This run uses the ASAP7 PDK with modified .lib files. The gates' delay, capacitance and power values were changed, so the results differ from those of the original ASAP7. The other PDK files (.lef, .gds, wire RC) are unchanged.

--- src/rtl/quad_decoder_array_if.sv ---
// Bus bundle for the multi-channel quadrature decoder.
// err_cnt_flat only exists when QUAD_ERR_CNT_EN is defined.
interface quad_decoder_array_if #(
  parameter int NUM_CH  = 12,
  parameter int COUNT_W = 32,
  parameter int ERR_W   = 8
);
  logic [NUM_CH-1:0]         quad_a;
  logic [NUM_CH-1:0]         quad_b;
  logic [NUM_CH-1:0]         clr;
  logic                      snap;
  logic [NUM_CH*COUNT_W-1:0] count_flat;
  logic [NUM_CH*COUNT_W-1:0] snap_flat;
  logic                      snap_valid;
  logic [NUM_CH-1:0]         err;
`ifdef QUAD_ERR_CNT_EN
  logic [NUM_CH*ERR_W-1:0]   err_cnt_flat;

  modport master (
    output quad_a, quad_b, clr, snap,
    input  count_flat, snap_flat, snap_valid, err, err_cnt_flat
  );
  modport slave (
    input  quad_a, quad_b, clr, snap,
    output count_flat, snap_flat, snap_valid, err, err_cnt_flat
  );
`else
  modport master (
    output quad_a, quad_b, clr, snap,
    input  count_flat, snap_flat, snap_valid, err
  );
  modport slave (
    input  quad_a, quad_b, clr, snap,
    output count_flat, snap_flat, snap_valid, err
  );
`endif
endinterface

--- src/rtl/quad_decoder_array.sv ---
// Multi-channel 4x quadrature decoder with coherent snapshot.
// Define QUAD_ERR_CNT_EN to add saturating illegal-transition counters.
module quad_decoder_array #(
  parameter int NUM_CH   = 12,
  parameter int COUNT_W  = 32,
  parameter int FILT_LEN = 4,
  parameter int ERR_W    = 8
) (
  input logic clk,
  input logic reset,
  quad_decoder_array_if.slave bus
);
  localparam logic [3:0] STAB_MAX = 4'(FILT_LEN - 1);

  logic [NUM_CH-1:0]         a_s1, a_s2, b_s1, b_s2;
  logic [1:0]                start_q;
  logic                      ld, run;
  logic [1:0]                s2     [NUM_CH];
  logic [1:0]                filt_q [NUM_CH];
  logic [1:0]                prev_q [NUM_CH];
  logic [3:0]                stab_q [NUM_CH][2];
  logic [1:0]                dlt    [NUM_CH];
  logic [COUNT_W-1:0]        cnt_q  [NUM_CH];
  logic [NUM_CH-1:0]         err_q;
  logic [NUM_CH*COUNT_W-1:0] cnt_flat;
  logic [NUM_CH*COUNT_W-1:0] snap_q;
  logic                      snap_v_q;

  assign ld  = start_q == 2'd2;
  assign run = start_q == 2'd3;

  always_ff @(posedge clk or posedge reset) begin
    if (reset) begin
      a_s1    <= '0;
      a_s2    <= '0;
      b_s1    <= '0;
      b_s2    <= '0;
      start_q <= '0;
    end else begin
      a_s1 <= bus.quad_a;
      a_s2 <= a_s1;
      b_s1 <= bus.quad_b;
      b_s2 <= b_s1;
      if (!run) start_q <= start_q + 2'd1;
    end
  end

  // Gray index {B, A^B}: forward order 00,10,11,01 maps to 0,1,2,3
  always_comb begin
    cnt_flat = '0;
    for (int i = 0; i < NUM_CH; i++) begin
      s2[i]  = {a_s2[i], b_s2[i]};
      dlt[i] = {filt_q[i][0], ^filt_q[i]}
             - {prev_q[i][0], ^prev_q[i]};
      cnt_flat[i*COUNT_W +: COUNT_W] = cnt_q[i];
    end
  end

  always_ff @(posedge clk or posedge reset) begin
    if (reset) begin
      for (int i = 0; i < NUM_CH; i++) begin
        filt_q[i]    <= '0;
        prev_q[i]    <= '0;
        stab_q[i][0] <= '0;
        stab_q[i][1] <= '0;
      end
    end else if (ld) begin
      for (int i = 0; i < NUM_CH; i++) begin
        filt_q[i]    <= s2[i];
        prev_q[i]    <= s2[i];
        stab_q[i][0] <= '0;
        stab_q[i][1] <= '0;
      end
    end else if (run) begin
      for (int i = 0; i < NUM_CH; i++) begin
        prev_q[i] <= filt_q[i];
        for (int j = 0; j < 2; j++) begin
          if (s2[i][j] == filt_q[i][j]) begin
            stab_q[i][j] <= '0;
          end else if (stab_q[i][j] == STAB_MAX) begin
            filt_q[i][j] <= s2[i][j];
            stab_q[i][j] <= '0;
          end else begin
            stab_q[i][j] <= stab_q[i][j] + 4'd1;
          end
        end
      end
    end
  end

  always_ff @(posedge clk or posedge reset) begin
    if (reset) begin
      err_q <= '0;
      for (int i = 0; i < NUM_CH; i++) cnt_q[i] <= '0;
    end else begin
      for (int i = 0; i < NUM_CH; i++) begin
        if (bus.clr[i]) begin
          cnt_q[i] <= '0;
          err_q[i] <= 1'b0;
        end else if (run) begin
          unique case (dlt[i])
            2'd1:    cnt_q[i] <= cnt_q[i] + COUNT_W'(1);
            2'd3:    cnt_q[i] <= cnt_q[i] - COUNT_W'(1);
            2'd2:    err_q[i] <= 1'b1;
            default: ;
          endcase
        end
      end
    end
  end

  // Snapshot takes the pre-update counts, so clr on the same edge is not seen
  always_ff @(posedge clk or posedge reset) begin
    if (reset) begin
      snap_q   <= '0;
      snap_v_q <= 1'b0;
    end else begin
      snap_v_q <= bus.snap;
      if (bus.snap) snap_q <= cnt_flat;
    end
  end

  assign bus.count_flat = cnt_flat;
  assign bus.snap_flat  = snap_q;
  assign bus.snap_valid = snap_v_q;
  assign bus.err        = err_q;

`ifdef QUAD_ERR_CNT_EN
  logic [ERR_W-1:0]        ecnt_q [NUM_CH];
  logic [NUM_CH*ERR_W-1:0] ecnt_flat;

  always_ff @(posedge clk or posedge reset) begin
    if (reset) begin
      for (int i = 0; i < NUM_CH; i++) ecnt_q[i] <= '0;
    end else begin
      for (int i = 0; i < NUM_CH; i++) begin
        if (bus.clr[i])
          ecnt_q[i] <= '0;
        else if (run && dlt[i] == 2'd2 && ecnt_q[i] != '1)
          ecnt_q[i] <= ecnt_q[i] + ERR_W'(1);
      end
    end
  end

  always_comb begin
    ecnt_flat = '0;
    for (int i = 0; i < NUM_CH; i++)
      ecnt_flat[i*ERR_W +: ERR_W] = ecnt_q[i];
  end

  assign bus.err_cnt_flat = ecnt_flat;
`endif
endmodule

--- src/flat_wrapper.sv ---
// flat-port wrapper written by rule: the top's interface ports become plain ports
module quad_decoder_array_flat 
#(
  parameter int NUM_CH   = 12,
  parameter int COUNT_W  = 32,
  parameter int FILT_LEN = 4,
  parameter int ERR_W    = 8
)
  (clk, reset, bus_quad_a, bus_quad_b, bus_clr, bus_snap, bus_count_flat, bus_snap_flat, bus_snap_valid, bus_err);
  quad_decoder_array_if #(.NUM_CH(NUM_CH), .COUNT_W(COUNT_W), .ERR_W(ERR_W)) bus_i ();
  input logic clk;
  input logic reset;
  input wire logic [$bits(bus_i.quad_a)-1:0] bus_quad_a;
  input wire logic [$bits(bus_i.quad_b)-1:0] bus_quad_b;
  input wire logic [$bits(bus_i.clr)-1:0] bus_clr;
  input wire logic [$bits(bus_i.snap)-1:0] bus_snap;
  output wire logic [$bits(bus_i.count_flat)-1:0] bus_count_flat;
  output wire logic [$bits(bus_i.snap_flat)-1:0] bus_snap_flat;
  output wire logic [$bits(bus_i.snap_valid)-1:0] bus_snap_valid;
  output wire logic [$bits(bus_i.err)-1:0] bus_err;
  assign bus_i.quad_a = bus_quad_a;
  assign bus_i.quad_b = bus_quad_b;
  assign bus_i.clr = bus_clr;
  assign bus_i.snap = bus_snap;
  assign bus_count_flat = bus_i.count_flat;
  assign bus_snap_flat = bus_i.snap_flat;
  assign bus_snap_valid = bus_i.snap_valid;
  assign bus_err = bus_i.err;
  quad_decoder_array #(.NUM_CH(NUM_CH), .COUNT_W(COUNT_W), .FILT_LEN(FILT_LEN), .ERR_W(ERR_W)) u_core (.clk(clk), .reset(reset), .bus(bus_i));
endmodule
--- config.mk ---
export PLATFORM = asap7
export DESIGN_NAME = quad_decoder_array_flat
export DESIGN_NICKNAME = d
export VERILOG_FILES = /design/src/rtl/quad_decoder_array_if.sv /design/src/rtl/quad_decoder_array.sv /design/src/flat_wrapper.sv
export SDC_FILE = /design/constraint.sdc
export NUM_CORES = 2
export LEC_CHECK = 0
export BUFFER_PORTS_ARGS = -buffer_cell BUFx4_ASAP7_75t_R
export CORE_MARGIN = 1
export CORE_UTILIZATION = 40
export CORNER = TC
export DETAILED_ROUTE_END_ITERATION = 16
export PLACE_DENSITY = 0.7
export SYNTH_ARGS = -nofsm -noshare
export SYNTH_HDL_FRONTEND = slang
export SYNTH_SLANG_ARGS = --single-unit
export TC_NLDM_LIB_FILES = /design/modified/asap7sc7p5t_AO_RVT_TT_nldm_211120.lib /design/modified/asap7sc7p5t_INVBUF_RVT_TT_nldm_220122.lib /design/modified/asap7sc7p5t_OA_RVT_TT_nldm_211120.lib /design/modified/asap7sc7p5t_SIMPLE_RVT_TT_nldm_211120.lib /design/modified/asap7sc7p5t_SEQ_RVT_TT_nldm_220123.lib
export TNS_END_PERCENT = 5
--- constraint.sdc ---
# times in ps, capacitances in fF
create_clock -name clk -period 7100 [get_ports clk]
set_clock_uncertainty 20 [all_clocks]
set_input_delay 1420 -clock clk [delete_from_list [all_inputs] [get_ports clk]]
set_output_delay 1420 -clock clk [all_outputs]
set_load 0.5 [all_outputs]
--- asap7_excerpts/config.mk ---
# Some lines of asap7/config.mk
# A value set with ?= is a default, which the design's own settings replace.
export DONT_USE_CELLS          = *x1p*_ASAP7* *xp*_ASAP7*
export DONT_USE_CELLS          += SDF* ICG*
export MIN_ROUTING_LAYER       ?= M2
export MIN_CLK_ROUTING_LAYER   ?= M4
export MAX_ROUTING_LAYER       ?= M7
--- asap7_excerpts/tech.lef ---
# Some lines of asap7/lef/asap7_tech_1x_201209.lef
LAYER M1
  TYPE ROUTING ;
  DIRECTION VERTICAL ;
  PITCH 0.036 ;
  WIDTH 0.018 ;
END M1
LAYER M2
  TYPE ROUTING ;
  DIRECTION HORIZONTAL ;
  WIDTH 0.018 ;
  PITCH 0.045 0.036 ;
END M2
LAYER M3
  TYPE ROUTING ;
  DIRECTION VERTICAL ;
  PITCH 0.036 ;
  WIDTH 0.018 ;
END M3
LAYER M4
  TYPE ROUTING ;
  DIRECTION HORIZONTAL ;
  PITCH 0.048 ;
  WIDTH 0.024 ;
END M4
LAYER M5
  TYPE ROUTING ;
  DIRECTION VERTICAL ;
  PITCH 0.048 ;
  WIDTH 0.024 ;
END M5
LAYER M6
  TYPE ROUTING ;
  DIRECTION HORIZONTAL ;
  PITCH 0.064 ;
  WIDTH 0.032 ;
END M6
LAYER M7
  TYPE ROUTING ;
  DIRECTION VERTICAL ;
  PITCH 0.064 ;
  WIDTH 0.032 ;
  TYPE ROUTING ;
  DIRECTION VERTICAL ;
END M7
# Some lines of asap7/lef/asap7sc7p5t_28_R_1x_220121a.lef
SITE asap7sc7p5t
  CLASS CORE ;
  SIZE 0.054 BY 0.270 ;
END asap7sc7p5t
--- asap7_excerpts/setRC.tcl ---
# Some lines of asap7/setRC.tcl
# Resistance in kohm and capacitance in fF, per um of wire. Final timing uses extracted values instead.
set_layer_rc -layer M2 -resistance 4.62311E-02 -capacitance 1.84542E-01
set_layer_rc -layer M3 -resistance 3.63251E-02 -capacitance 1.53955E-01
set_layer_rc -layer M4 -resistance 2.03083E-02 -capacitance 1.89434E-01
set_layer_rc -layer M5 -resistance 1.93005E-02 -capacitance 1.71593E-01
set_layer_rc -layer M6 -resistance 1.18619E-02 -capacitance 1.76146E-01
set_layer_rc -layer M7 -resistance 1.25311E-02 -capacitance 1.47030E-01
set_wire_rc -signal -resistance 3.23151E-02 -capacitance 1.73323E-01
set_wire_rc -clock -resistance 5.13971E-02 -capacitance 1.44549E-01
--- asap7_excerpts/modified/cells.lib ---
/* Modified .lib (not the original ASAP7 values) */
/* Excerpt of the modified library that the flow read. Cells: for some kinds of gate, the type with
   the most total area after synthesis. Some cells of the worst setup path after synthesis are
   included. Some of that path's arcs have their delay table, with only the index points near the
   path's slews and loads. Further tables are examples, with their first few index points only. All
   files have the units and conditions of the first. Other cells, attributes and tables are omitted.
   */
/* /design/modified/asap7sc7p5t_AO_RVT_TT_nldm_211120.lib (modified) */
library (asap7sc7p5t_AO_RVT_TT_nldm_211120) {
  delay_model : table_lookup;
  capacitive_load_unit (1,ff);
  leakage_power_unit : "1pW";
  time_unit : "1ps";
  voltage_unit : "1V";
  nom_voltage : 0.7;
  lu_table_template (delay_template_7x7_x1) {
    variable_1 : input_net_transition;
    variable_2 : total_output_net_capacitance;
  }
  cell (AO21x1_ASAP7_75t_R) {
    area : 0.08748;
    leakage_power () {
      value : 69.1598;
    }
    pin (Y) {
      direction : output;
      function : "(A1 * A2) + (B)";
      timing () {
        related_pin : "A1";
        timing_sense : positive_unate;
        timing_type : combinational;
        cell_rise (delay_template_7x7_x1) {
          index_1 ("5, 10");
          index_2 ("0.72, 1.44");
          values ( \
            "16.3236, 19.5276", \
            "17.4083, 20.6107" \
          );
        }
      }
    }
    pin (A1) {
      direction : input;
      capacitance : 0.650549;
    }
    pin (A2) {
      direction : input;
      capacitance : 0.666923;
    }
    pin (B) {
      direction : input;
      capacitance : 0.667762;
    }
  }
}
/* /design/modified/asap7sc7p5t_INVBUF_RVT_TT_nldm_220122.lib (modified) */
library (asap7sc7p5t_INVBUF_RVT_TT_nldm_211120) {
  lu_table_template (delay_template_7x7_x1) {
    variable_1 : input_net_transition;
    variable_2 : total_output_net_capacitance;
  }
  cell (BUFx2_ASAP7_75t_R) {
    area : 0.0729;
    leakage_power () {
      value : 51.8419;
    }
    pin (Y) {
      direction : output;
      function : "A";
      timing () {
        related_pin : "A";
        timing_sense : positive_unate;
        timing_type : combinational;
        cell_fall (delay_template_7x7_x1) {
          index_1 ("5, 10");
          index_2 ("5.76, 11.52");
          values ( \
            "27.3161, 37.1879", \
            "29.0579, 38.9301" \
          );
        }
      }
    }
    pin (A) {
      direction : input;
      capacitance : 0.550307;
    }
  }
  cell (INVx1_ASAP7_75t_R) {
    area : 0.04374;
    leakage_power () {
      value : 38.8807;
    }
    pin (Y) {
      direction : output;
      function : "!A";
      timing () {
        related_pin : "A";
        timing_sense : negative_unate;
        timing_type : combinational;
        cell_rise (delay_template_7x7_x1) {
          index_1 ("20, 40, 80");
          index_2 ("5.76, 11.52, 23.04");
          values ( \
            "35.7033, 60.546, 110.557", \
            "43.9581, 68.7643, 118.578", \
            "59.7516, 85.7485, 135.333" \
          );
        }
      }
    }
    pin (A) {
      direction : input;
      capacitance : 0.706718;
    }
  }
}
/* /design/modified/asap7sc7p5t_OA_RVT_TT_nldm_211120.lib (modified) */
library (asap7sc7p5t_OA_RVT_TT_nldm_211120) {
  lu_table_template (delay_template_7x7_x1) {
    variable_1 : input_net_transition;
    variable_2 : total_output_net_capacitance;
  }
  power_lut_template (power_template_7x7_x1) {
    variable_1 : input_transition_time;
    variable_2 : total_output_net_capacitance;
  }
  cell (OA21x2_ASAP7_75t_R) {
    area : 0.10206;
    leakage_power () {
      value : 65.7941;
    }
    pin (Y) {
      direction : output;
      function : "(A1 * B) + (A2 * B)";
      timing () {
        related_pin : "A1";
        timing_sense : positive_unate;
        timing_type : combinational;
        cell_rise (delay_template_7x7_x1) {
          index_1 ("20, 40");
          index_2 ("1.44, 2.88");
          values ( \
            "42.1401, 48.0398", \
            "51.2157, 57.2432" \
          );
        }
      }
      internal_power () {
        related_pin : "B";
        when : "(!A1 * A2)";
        rise_power (power_template_7x7_x1) {
          index_1 ("5, 10, 20");
          index_2 ("1.44, 2.88");
          values ( \
            "0.111561, 0.116952", \
            "0.109182, 0.114411", \
            "0.106495, 0.108915" \
          );
        }
      }
    }
    pin (A1) {
      direction : input;
      capacitance : 0.693355;
    }
    pin (A2) {
      direction : input;
      capacitance : 0.731114;
    }
    pin (B) {
      direction : input;
      capacitance : 0.715817;
    }
  }
}
/* /design/modified/asap7sc7p5t_SIMPLE_RVT_TT_nldm_211120.lib (modified) */
library (asap7sc7p5t_SIMPLE_RVT_TT_nldm_211120) {
  lu_table_template (delay_template_7x7_x1) {
    variable_1 : input_net_transition;
    variable_2 : total_output_net_capacitance;
  }
  power_lut_template (power_template_7x7_x1) {
    variable_1 : input_transition_time;
    variable_2 : total_output_net_capacitance;
  }
  cell (AND3x1_ASAP7_75t_R) {
    area : 0.08748;
    pin (Y) {
      direction : output;
      function : "(A * B * C)";
      timing () {
        related_pin : "A";
        timing_sense : positive_unate;
        timing_type : combinational;
        cell_rise (delay_template_7x7_x1) {
          index_1 ("40, 80");
          index_2 ("1.44, 2.88, 5.76");
          values ( \
            "64.6709, 76.8336, 98.8517", \
            "76.9408, 89.2032, 111.66" \
          );
        }
      }
      timing () {
        related_pin : "C";
        timing_sense : positive_unate;
        timing_type : combinational;
        cell_rise (delay_template_7x7_x1) {
          index_1 ("80, 160");
          index_2 ("0.72, 1.44");
          values ( \
            "62.0909, 69.3529", \
            "73.8013, 81.4429" \
          );
        }
      }
    }
    pin (A) {
      direction : input;
      capacitance : 0.754886;
    }
    pin (B) {
      direction : input;
      capacitance : 0.707859;
    }
    pin (C) {
      direction : input;
      capacitance : 0.706931;
    }
  }
  cell (AND4x1_ASAP7_75t_R) {
    area : 0.10206;
    leakage_power () {
      value : 62.6469;
    }
    pin (Y) {
      direction : output;
      function : "(A * B * C * D)";
    }
    pin (A) {
      direction : input;
      capacitance : 0.761114;
    }
    pin (B) {
      direction : input;
      capacitance : 0.707227;
    }
    pin (C) {
      direction : input;
      capacitance : 0.703109;
    }
    pin (D) {
      direction : input;
      capacitance : 0.726757;
    }
  }
  cell (FAx1_ASAP7_75t_R) {
    area : 0.20412;
    leakage_power () {
      value : 86.9975;
    }
    pin (CON) {
      direction : output;
      function : "(!A * !B) + (!A * !CI) + (!B * !CI)";
      timing () {
        related_pin : "A";
        timing_sense : negative_unate;
        timing_type : combinational;
        cell_rise (delay_template_7x7_x1) {
          index_1 ("5, 10");
          index_2 ("0.72, 1.44");
          values ( \
            "28.5611, 36.9393", \
            "30.9401, 39.3984" \
          );
        }
      }
    }
    pin (SN) {
      direction : output;
      function : "(A * B * !CI) + (A * !B * CI) + (!A * B * CI) + (!A * !B * !CI)";
    }
    pin (A) {
      direction : input;
      capacitance : 1.93658;
    }
    pin (B) {
      direction : input;
      capacitance : 2.11651;
    }
    pin (CI) {
      direction : input;
      capacitance : 1.58413;
    }
  }
  cell (NAND2x1_ASAP7_75t_R) {
    area : 0.08748;
    leakage_power () {
      value : 44.7054;
    }
    pin (Y) {
      direction : output;
      function : "(!A) + (!B)";
      timing () {
        related_pin : "A";
        timing_sense : negative_unate;
        timing_type : combinational;
        cell_rise (delay_template_7x7_x1) {
          index_1 ("5, 10, 20");
          index_2 ("0.72, 1.44, 2.88");
          values ( \
            "18.9901, 24.4146, 34.9947", \
            "22.1293, 27.7318, 38.2766", \
            "28.8238, 34.3207, 44.9962" \
          );
        }
      }
    }
    pin (A) {
      direction : input;
      capacitance : 1.47537;
    }
    pin (B) {
      direction : input;
      capacitance : 1.47559;
    }
  }
  cell (NOR2x1_ASAP7_75t_R) {
    area : 0.08748;
    leakage_power () {
      value : 32.0045;
    }
    pin (Y) {
      direction : output;
      function : "(!A * !B)";
      timing () {
        related_pin : "A";
        timing_sense : negative_unate;
        timing_type : combinational;
        cell_rise (delay_template_7x7_x1) {
          index_1 ("5, 10, 20");
          index_2 ("0.72, 1.44");
          values ( \
            "9.97086, 12.985", \
            "11.5862, 14.6242", \
            "14.151, 17.5314" \
          );
        }
      }
    }
    pin (A) {
      direction : input;
      capacitance : 1.41192;
    }
    pin (B) {
      direction : input;
      capacitance : 1.43422;
    }
  }
  cell (OR3x1_ASAP7_75t_R) {
    area : 0.08748;
    leakage_power () {
      value : 42.4782;
    }
    pin (Y) {
      direction : output;
      function : "(A) + (B) + (C)";
    }
    pin (A) {
      direction : input;
      capacitance : 0.680235;
    }
    pin (B) {
      direction : input;
      capacitance : 0.636021;
    }
    pin (C) {
      direction : input;
      capacitance : 0.63635;
    }
  }
  cell (OR4x1_ASAP7_75t_R) {
    area : 0.10206;
    pin (Y) {
      direction : output;
      function : "(A) + (B) + (C) + (D)";
      timing () {
        related_pin : "A";
        timing_sense : positive_unate;
        timing_type : combinational;
        cell_rise (delay_template_7x7_x1) {
          index_1 ("10, 20");
          index_2 ("0.72, 1.44");
          values ( \
            "27.6483, 33.2015", \
            "32.9535, 38.5099" \
          );
        }
      }
    }
    pin (A) {
      direction : input;
      capacitance : 0.685601;
    }
    pin (B) {
      direction : input;
      capacitance : 0.634633;
    }
    pin (C) {
      direction : input;
      capacitance : 0.629944;
    }
    pin (D) {
      direction : input;
      capacitance : 0.652317;
    }
  }
  cell (TIEHIx1_ASAP7_75t_R) {
    area : 0.04374;
    leakage_power () {
      value : 0.359502;
    }
    pin (H) {
      direction : output;
      function : "1";
    }
  }
  cell (XNOR2x2_ASAP7_75t_R) {
    area : 0.16038;
    leakage_power () {
      value : 111.172;
    }
    pin (Y) {
      direction : output;
      function : "(A * B) + (!A * !B)";
      timing () {
        related_pin : "A";
        timing_sense : positive_unate;
        timing_type : combinational;
        when : "B";
        cell_rise (delay_template_7x7_x1) {
          index_1 ("5, 10, 20");
          index_2 ("1.44, 2.88");
          values ( \
            "41.3366, 48.3128", \
            "43.5161, 50.4913", \
            "47.7598, 54.7119" \
          );
        }
      }
      internal_power () {
        related_pin : "B";
        when : "!A";
        rise_power (power_template_7x7_x1) {
          index_1 ("5, 10");
          index_2 ("1.44, 2.88, 5.76");
          values ( \
            "0.504382, 0.512455, 0.520388", \
            "0.500304, 0.508042, 0.515685" \
          );
        }
      }
    }
    pin (A) {
      direction : input;
      capacitance : 1.41035;
    }
    pin (B) {
      direction : input;
      capacitance : 1.3635;
    }
  }
}
/* /design/modified/asap7sc7p5t_SEQ_RVT_TT_nldm_220123.lib (modified) */
library (asap7sc7p5t_SEQ_RVT_TT_nldm_220123) {
  lu_table_template (delay_template_7x7) {
    variable_1 : input_net_transition;
    variable_2 : total_output_net_capacitance;
  }
  power_lut_template (passive_power_template_7x1) {
    variable_1 : input_transition_time;
  }
  cell (DFFASRHQNx1_ASAP7_75t_R) {
    area : 0.37908;
    leakage_power () {
      value : 170.247;
    }
    pin (QN) {
      direction : output;
      function : "IQN";
      timing () {
        related_pin : "CLK";
        timing_sense : non_unate;
        timing_type : rising_edge;
        cell_rise (delay_template_7x7) {
          index_1 ("5, 10");
          index_2 ("0.72, 1.44, 2.88");
          values ( \
            "89.7505, 98.827, 113.753", \
            "92.7687, 101.842, 116.778" \
          );
        }
      }
    }
    pin (CLK) {
      direction : input;
      capacitance : 0.675833;
      internal_power () {
        when : "(!D * !RESETN * !SETN * !QN)";
        rise_power (passive_power_template_7x1) {
          index_1 ("5, 10, 20");
          values ( \
            "0.259004, 0.256185, 0.251451" \
          );
        }
      }
    }
    pin (D) {
      direction : input;
      capacitance : 0.820051;
    }
    pin (RESETN) {
      direction : input;
      capacitance : 1.08009;
    }
    pin (SETN) {
      direction : input;
      capacitance : 1.576;
    }
    ff (IQN,IQNN) {
      clear : "!SETN";
      clocked_on : "CLK";
      next_state : "!D";
      preset : "!RESETN";
    }
  }
}
Results with the modified .lib:
### After elaboration in Yosys (flattened, before gate mapping)

Cells that the tools add are included.

| cells by class | value |
|---|---|
| equality and inequality tests | 110 |
| $add $sub $neg | 61 |
| reduce and logical (&&, ||, !) cells | 133 |
| multiplexer cells | 174 |

Operators by type and width:

| kind | number |
|---|---|
| two-way mux 32 bit | 24 |
| one-hot mux 32 bit (2 select lines) | 12 |
| adder 32 x 1 -> 32 bit, second input constant | 12 |
| subtractor 32 x 1 -> 32 bit, second input constant | 12 |
| two-way mux 4 bit | 48 |
| two-way mux 96 bit | 2 |
| nonzero test 2 bit | 49 |
| adder 4 x 1 -> 4 bit, second input constant | 24 |
| equality test 4 x 2 -> 1 bit, second input constant | 24 |
| two-way mux 24 bit | 4 |
| two-way mux 1 bit | 84 |
| AND reduction 3 bit | 24 |
| equality test 2 bit, second input constant | 26 |
| inequality test 2 x 1 -> 1 bit, second input constant | 24 |
| AND reduction 2 bit | 24 |
| XOR reduction 2 bit | 24 |
| nonzero test 3 bit | 12 |
| equality test 1 bit | 24 |
| equality test 2 x 1 -> 1 bit, second input constant | 12 |
| subtractor 2 bit | 12 |
| adder 2 x 1 -> 2 bit, second input constant | 1 |

| word-level totals | value |
|---|---|
| flip-flop bits (word level) | 975 |
| input port bits | 39 |

### Longest topological paths before layout

| depth | value |
|---|---|
| depth after elaboration | 6 |
| depth in mapped cells | 19 |

### Worst setup path before layout

Ideal clock, no wire load.

| timing | value |
|---|---|
| kind | input-to-reg |
| from | input bus_clr[0] |
| to | register u_core.cnt_q (netlist bit u_core.bus.count_flat[27]) |
| data required time | 7,030.1 ps |
| arrival time | 1,741.8 ps |
| path slack | 5,288.3 ps |
| stages on the path | 6 |
| cells stage by stage | BUFx2 INVx1 AND3x1 AND3x1 OA21x2 OR4x1 |

| between the ends | value |
|---|---|
| longest elaborated chain between the ends | 2 |
| elaborated cells between the ends (all ways) | 4 |
| those cells by class | mux: 1; reduce/logical: 3 |

RTL lines:

| element | RTL line | RTL |
|---|---|---|
| start, declared | flat_wrapper.sv:15 | `input wire logic [$bits(bus_i.clr)-1:0] bus_clr;` |
| nonzero test 3 bit (no line) or nonzero test 2 bit (tied branches) | n/a |  |
| AND reduction 2 bit (no line) | n/a |  |
| end signal, assigned by index | quad_decoder_array.sv:102 | `2'd1: cnt_q[i] <= cnt_q[i] + COUNT_W'(1);` |
| end signal, assigned by index | quad_decoder_array.sv:103 | `2'd3: cnt_q[i] <= cnt_q[i] - COUNT_W'(1);` |
| end, declared | quad_decoder_array.sv:23 | `logic [COUNT_W-1:0] cnt_q [NUM_CH];` |

Several ways; a longest one is shown, not always the timed one.
A chain may end at the register's enable or synchronous reset.

### The excerpt's cells in the synthesized netlist

Cells by type:

| library cell | number | area (um^2) |
|---|---|---|
| DFFASRHQNx1 | 975 | 369.603 |
| OA21x2 | 682 | 69.605 |
| XNOR2x2 | 362 | 58.058 |
| NAND2x1 | 623 | 54.500 |
| BUFx2 | 710 | 51.759 |
| INVx1 | 1,056 | 46.189 |
| AND4x1 | 409 | 41.743 |
| AO21x1 | 470 | 41.116 |
| AND3x1 | 394 | 34.467 |
| OR3x1 | 240 | 20.995 |
| NOR2x1 | 225 | 19.683 |
| OR4x1 | 145 | 14.799 |
| FAx1 | 12 | 2.449 |
| TIEHIx1 | 1 | 0.044 |
| other types (32) | 1,598 | 197.938 |
| all cells | 7,902 | 1,022.947 |

### Slew, load and delay along the worst setup path after synthesis

Ideal clock, no wire load.

| start of the path | value |
|---|---|
| kind | input-to-reg |
| arrival at the input port | 1,420.0 ps |

Arcs:

| library cell | pins | transitions | input slew (ps) | fanout | load capacitance (fF) | arc delay (ps) | output arrival (ps) |
|---|---|---|---|---|---|---|---|
| BUFx2 | A to Y | fall to fall | 0.0 | 8 | 10.15 | 33.1 | 1,453.1 |
| INVx1 | A to Y | fall to rise | 38.8 | 9 | 6.08 | 44.8 | 1,497.9 |
| AND3x1 | A to Y | rise to rise | 64.5 | 8 | 5.65 | 105.9 | 1,603.8 |
| AND3x1 | C to Y | rise to rise | 102.2 | 1 | 0.68 | 65.0 | 1,668.8 |
| OA21x2 | A1 to Y | rise to rise | 26.2 | 1 | 0.69 | 41.9 | 1,710.6 |
| OR4x1 | A to Y | rise to rise | 15.2 | 1 | 0.82 | 31.2 | 1,741.8 |

| end of the path | value |
|---|---|
| arrival time | 1,741.8 ps |
| data required time | 7,030.1 ps |
| path slack | 5,288.3 ps |

Results with the modified .lib:
==> metrics.md <==
| Metric | Value |
|---|---|
| Type of the worst min-delay path | reg2reg |
| CP Depth | 7 |
| Largest net degree at the start of global routing | 94 |
| Fraction of layout cells with a size suffix above 1 | 31.3% |
| Die Ht | 52.6 um |
| Most repeated library cell on the critical path | BUFx3 |
| Multi-input logic area | 550 um^2 |
| CP arrival | 2136 ps |
| Mapped Area | 0.00102 mm^2 |
| Adder-cell share of the synthesized area | 0.239% |
| RSZ-0062 raised after global routing | false |
| Leakage power | 452 nW |
| Initial DRT Pass Iterations | 5 |
| I/O Pins | 820 |
| Relative slew slack | 4.77% |
| Worst-skew pair later-pin latency | 107 ps |
| Hold path depth | 1 |
| Critical path endpoint category | flop |
| Wire length per cell | 2.76 um |
| CTS buffer count | 68 |
| Routed wl M3 | 13400 um |
| Die width | 52.6 um |
| # rows | 187 |
| Compound-cell area share of the yosys netlist | 23.1% |
| Critical path type | in2reg |
| Vias | 80728 |
| Pwr Density | 1170 mW/mm^2 |
| Yosys cell types | 46 |
| Final worst path period share | 29.5% |
| Endpoints failing setup | 0 |
| Deepest clock path buffer count | 3 |
| Flop2flop setup slack | 5782 ps |
| WP buf/inv | 5 |
| WHS | 52.2 ps |
| CTS Hold Bufs | 0 |
| Yosys reg bits | 975 |
| Setup_tns | 0 ps |
| Layout overhead on the synthesized area | 13.7% |
| Minimum clock period | 2092 ps |
| Max-cap violations | 0 |
| Clock-pin slew on the worst setup and hold paths | 19 ps |
| Slowest cell delay on critical path | 106 ps |
| Initial Util | 40.1% |
| Req. time, crit path | 7144 ps |
| Critical path cell sequence | BUFx12, BUFx3, BUFx3, BUFx3, BUFx3, NAND2x1, OA21x2 |
| Mapped Cells | 7902 |
| GRT Residual Overflow | 0 |
| Yosys warns | 1 |
| Largest family of logic cells by synthesized area | simple AND/OR/NAND/NOR gates |
| Post-synthesis xor/xnor area fraction | 6.49% |
| Status | completed |
| Ys flop type | DFFASRHQNx1 |
| Vias in the first global route | 70530 |
| FMAX | 0.478 GHz |
| CTS tree | done |
| DRC Markers | 0 |
| Worst r2r path cells | 14 |
| Slew Viols, Final | 0 |
| FFs w/ async S/R, synth | 100% |
| DRT Wirelength | 27100 um |
| Die area | 0.00276 mm^2 |
| Syn avg cell area | 0.129 um^2 |
| Worst slew pin tran | 305 ps |
| CTS root buffer | BUFx16f |
| Highest routed metal layer | M6 |
| Detailed Route Iter0 Violations | 2235 |
| Vias per inst | 8.22 |
| Final Hold Fails | 0 |
| Clock sinks | 975 |
| FILL cells | 12433 |
| Register area share after synthesis | 36.1% |
| Worst VDD drop | 0.000674 V |
| H-tree Lvls | 3 |
| CTS resizes | 0 |
| Kind of cell adding the most delay to the critical path | buffers and inverters |
| Total GRT Usage | 11.2% |
| Gpl congestion | 0.604 |
| First-pass GRT wire length | 40500 um |
| Post-CTS setup buffer count | 0 |
| Routed Antenna Nets | 0 |
| M2 wire length | 9340 um |
| Synthesized-area fraction occupied by and/or/nand/nor cells | 24.0% |
| FF/Latch Area | 370 um^2 |
| Crit path max fanout | 93 |
| Core ar. | 0.00255 mm^2 |
| Hpwl dp | 19800 um |
| Max stage delay cell, worst path | BUFx3 |
| # diodes | 0 |
| Setup crit start kind | input port |
| M4 routed WL | 3430 um |
| # port buffers | 819 |
| Nets | 9253 |
==> layout by cell type, fill, tap and decap left out, drive strengths merged, types with 134 or more instances in the layout <==
master / n
AND2: 314
OA21: 682
NAND2: 625
BUF: 1101
TIEHI: 975
AO21: 470
OR3: 240
INV: 1091
AOI21: 193
OAI21: 134
NOR2: 225
XNOR2: 363
AO32: 140
AND4: 410
OR4: 145
DFFASRHQN: 975
OA211: 155
AND3: 394
==> cells in the mapped netlist (10+ instances only) <==
library cell  number  area (um^2)
OR3x1            240         21.0
OR5x1             69         8.05
OA211x2          155         18.1
AND5x1            60         7.00
NOR2x1           225         19.7
OA31x2            27         5.90
NAND2x1          623         54.5
AND4x1           409         41.7
OA22x2            32         4.67
NOR3x1            20         3.21
AOI211x1          42         7.35
AOI22x1           38         5.54
AND3x1           394         34.5
INVx1           1056         46.2
AND2x2           314         27.5
AOI221x1          10         2.04
NAND3x1           57         9.14
AO221x1           16         2.33
AO21x1           470         41.1
AO211x2           49         11.4
XNOR2x2          362         58.1
AO22x1            46         6.04
DFFASRHQNx1      975          370
OAI22x1           17         2.48
FAx1              12         2.45
BUFx3             46         4.02
OA21x2           682         69.6
OAI21x1          134         15.6
AO31x2            13         3.03
OR2x2             43         3.76
AOI21x1          193         22.5
BUFx2            710         51.8
OR4x1            145         14.8
XOR2x2            51         8.18
AO32x1           140         16.3
==> layer usage <==
layer | GRT usage, % | vias up
M6 | 0.0267 | 0
M5 | 2.40 | 18
M2 | 26.1 | 44861
M4 | 3.36 | 810
M3 | 23.1 | 6438
M1 | - | 28601
M7 | 0 | -
==> metrics by stage <==
stage	cell area, um^2	instances	util [%]	total power, mW	setup slack (ps)
after floorplan	1070	8876	-	1.09	1367
after global placement	1130	9694	44.2	1.20	4965
after detailed placement	1130	9694	44.2	1.21	4970
after CTS	1160	9814	45.6	1.36	5099
after global routing	1160	9815	45.6	1.41	5009
final	1160	9815	45.6	1.36	5008
==> state kept, by name (all words and copies together) (netlist names) <==
signal	flops
u_core.b_s2	12
u_core.b_s1	12
u_core.bus.err	12
u_core.a_s1	12
u_core.bus.snap_flat	384
u_core.prev_q	24
u_core.a_s2	12
u_core.bus.count_flat	384
u_core.start_q	2
u_core.bus.snap_valid	1
u_core.stab_q	96
u_core.filt_q	24
==> worst reg2reg max path, delay by kind of cell (launching register included) <==
kind                     cells  stage delay, ps
XOR/XNOR                     2             212
flip-flops                   1             155
buffers and inverters        3             177
adder cells (fa/ha/maj)      1             176
AO/OA/AOI/OAI                3             194
AND/OR/NAND/NOR              5             351
==> report_power, final <==
group	switching (mW)	internal, mW
Clock	0.0803	0.0620
Sequential	0.0770	0.185
Combinational	0.607	0.351
Total	0.764	0.598
==> worst paths after layout <==
path	startpoint	endpoint
max	bus_snap	u_core.bus.snap_flat[146]
min	u_core.b_s1[9]	u_core.b_s2[9]
min in group asynchronous	reset	u_core.bus.snap_flat[344]
max reg2reg	u_core.filt_q[13]	u_core.bus.count_flat[182]
min reg2reg	u_core.b_s1[9]	u_core.b_s2[9]
max in group asynchronous	reset	u_core.bus.count_flat[146]
==> layout make-up <==
class	count	share of cell area [%]
multi-input combinational	5105	47.3
sequential	975	31.8
timing repair buffer	1020	8.79
inverter	1057	4.00
tie	975	3.67
clock buffer	81	2.68
tap	563	1.41
clock inverter	39	0.365
==> cell families (layout without fill, tap and decap cells) <==
| kind of cell | after synthesis | after routing |
|---|---|---|
| adders and majority gates | 12 | 12 |
| AOI/OAI and AO/OA | 2076 | 2076 |
| buffers and inverters | 1821 | 2197 |
| xor gates and xnor gates | 414 | 414 |
| other | 1 | 975 |
| DFF | 975 | 975 |
| and+or+nand+nor | 2603 | 2603 |
(Power assumes the default switching activity.)
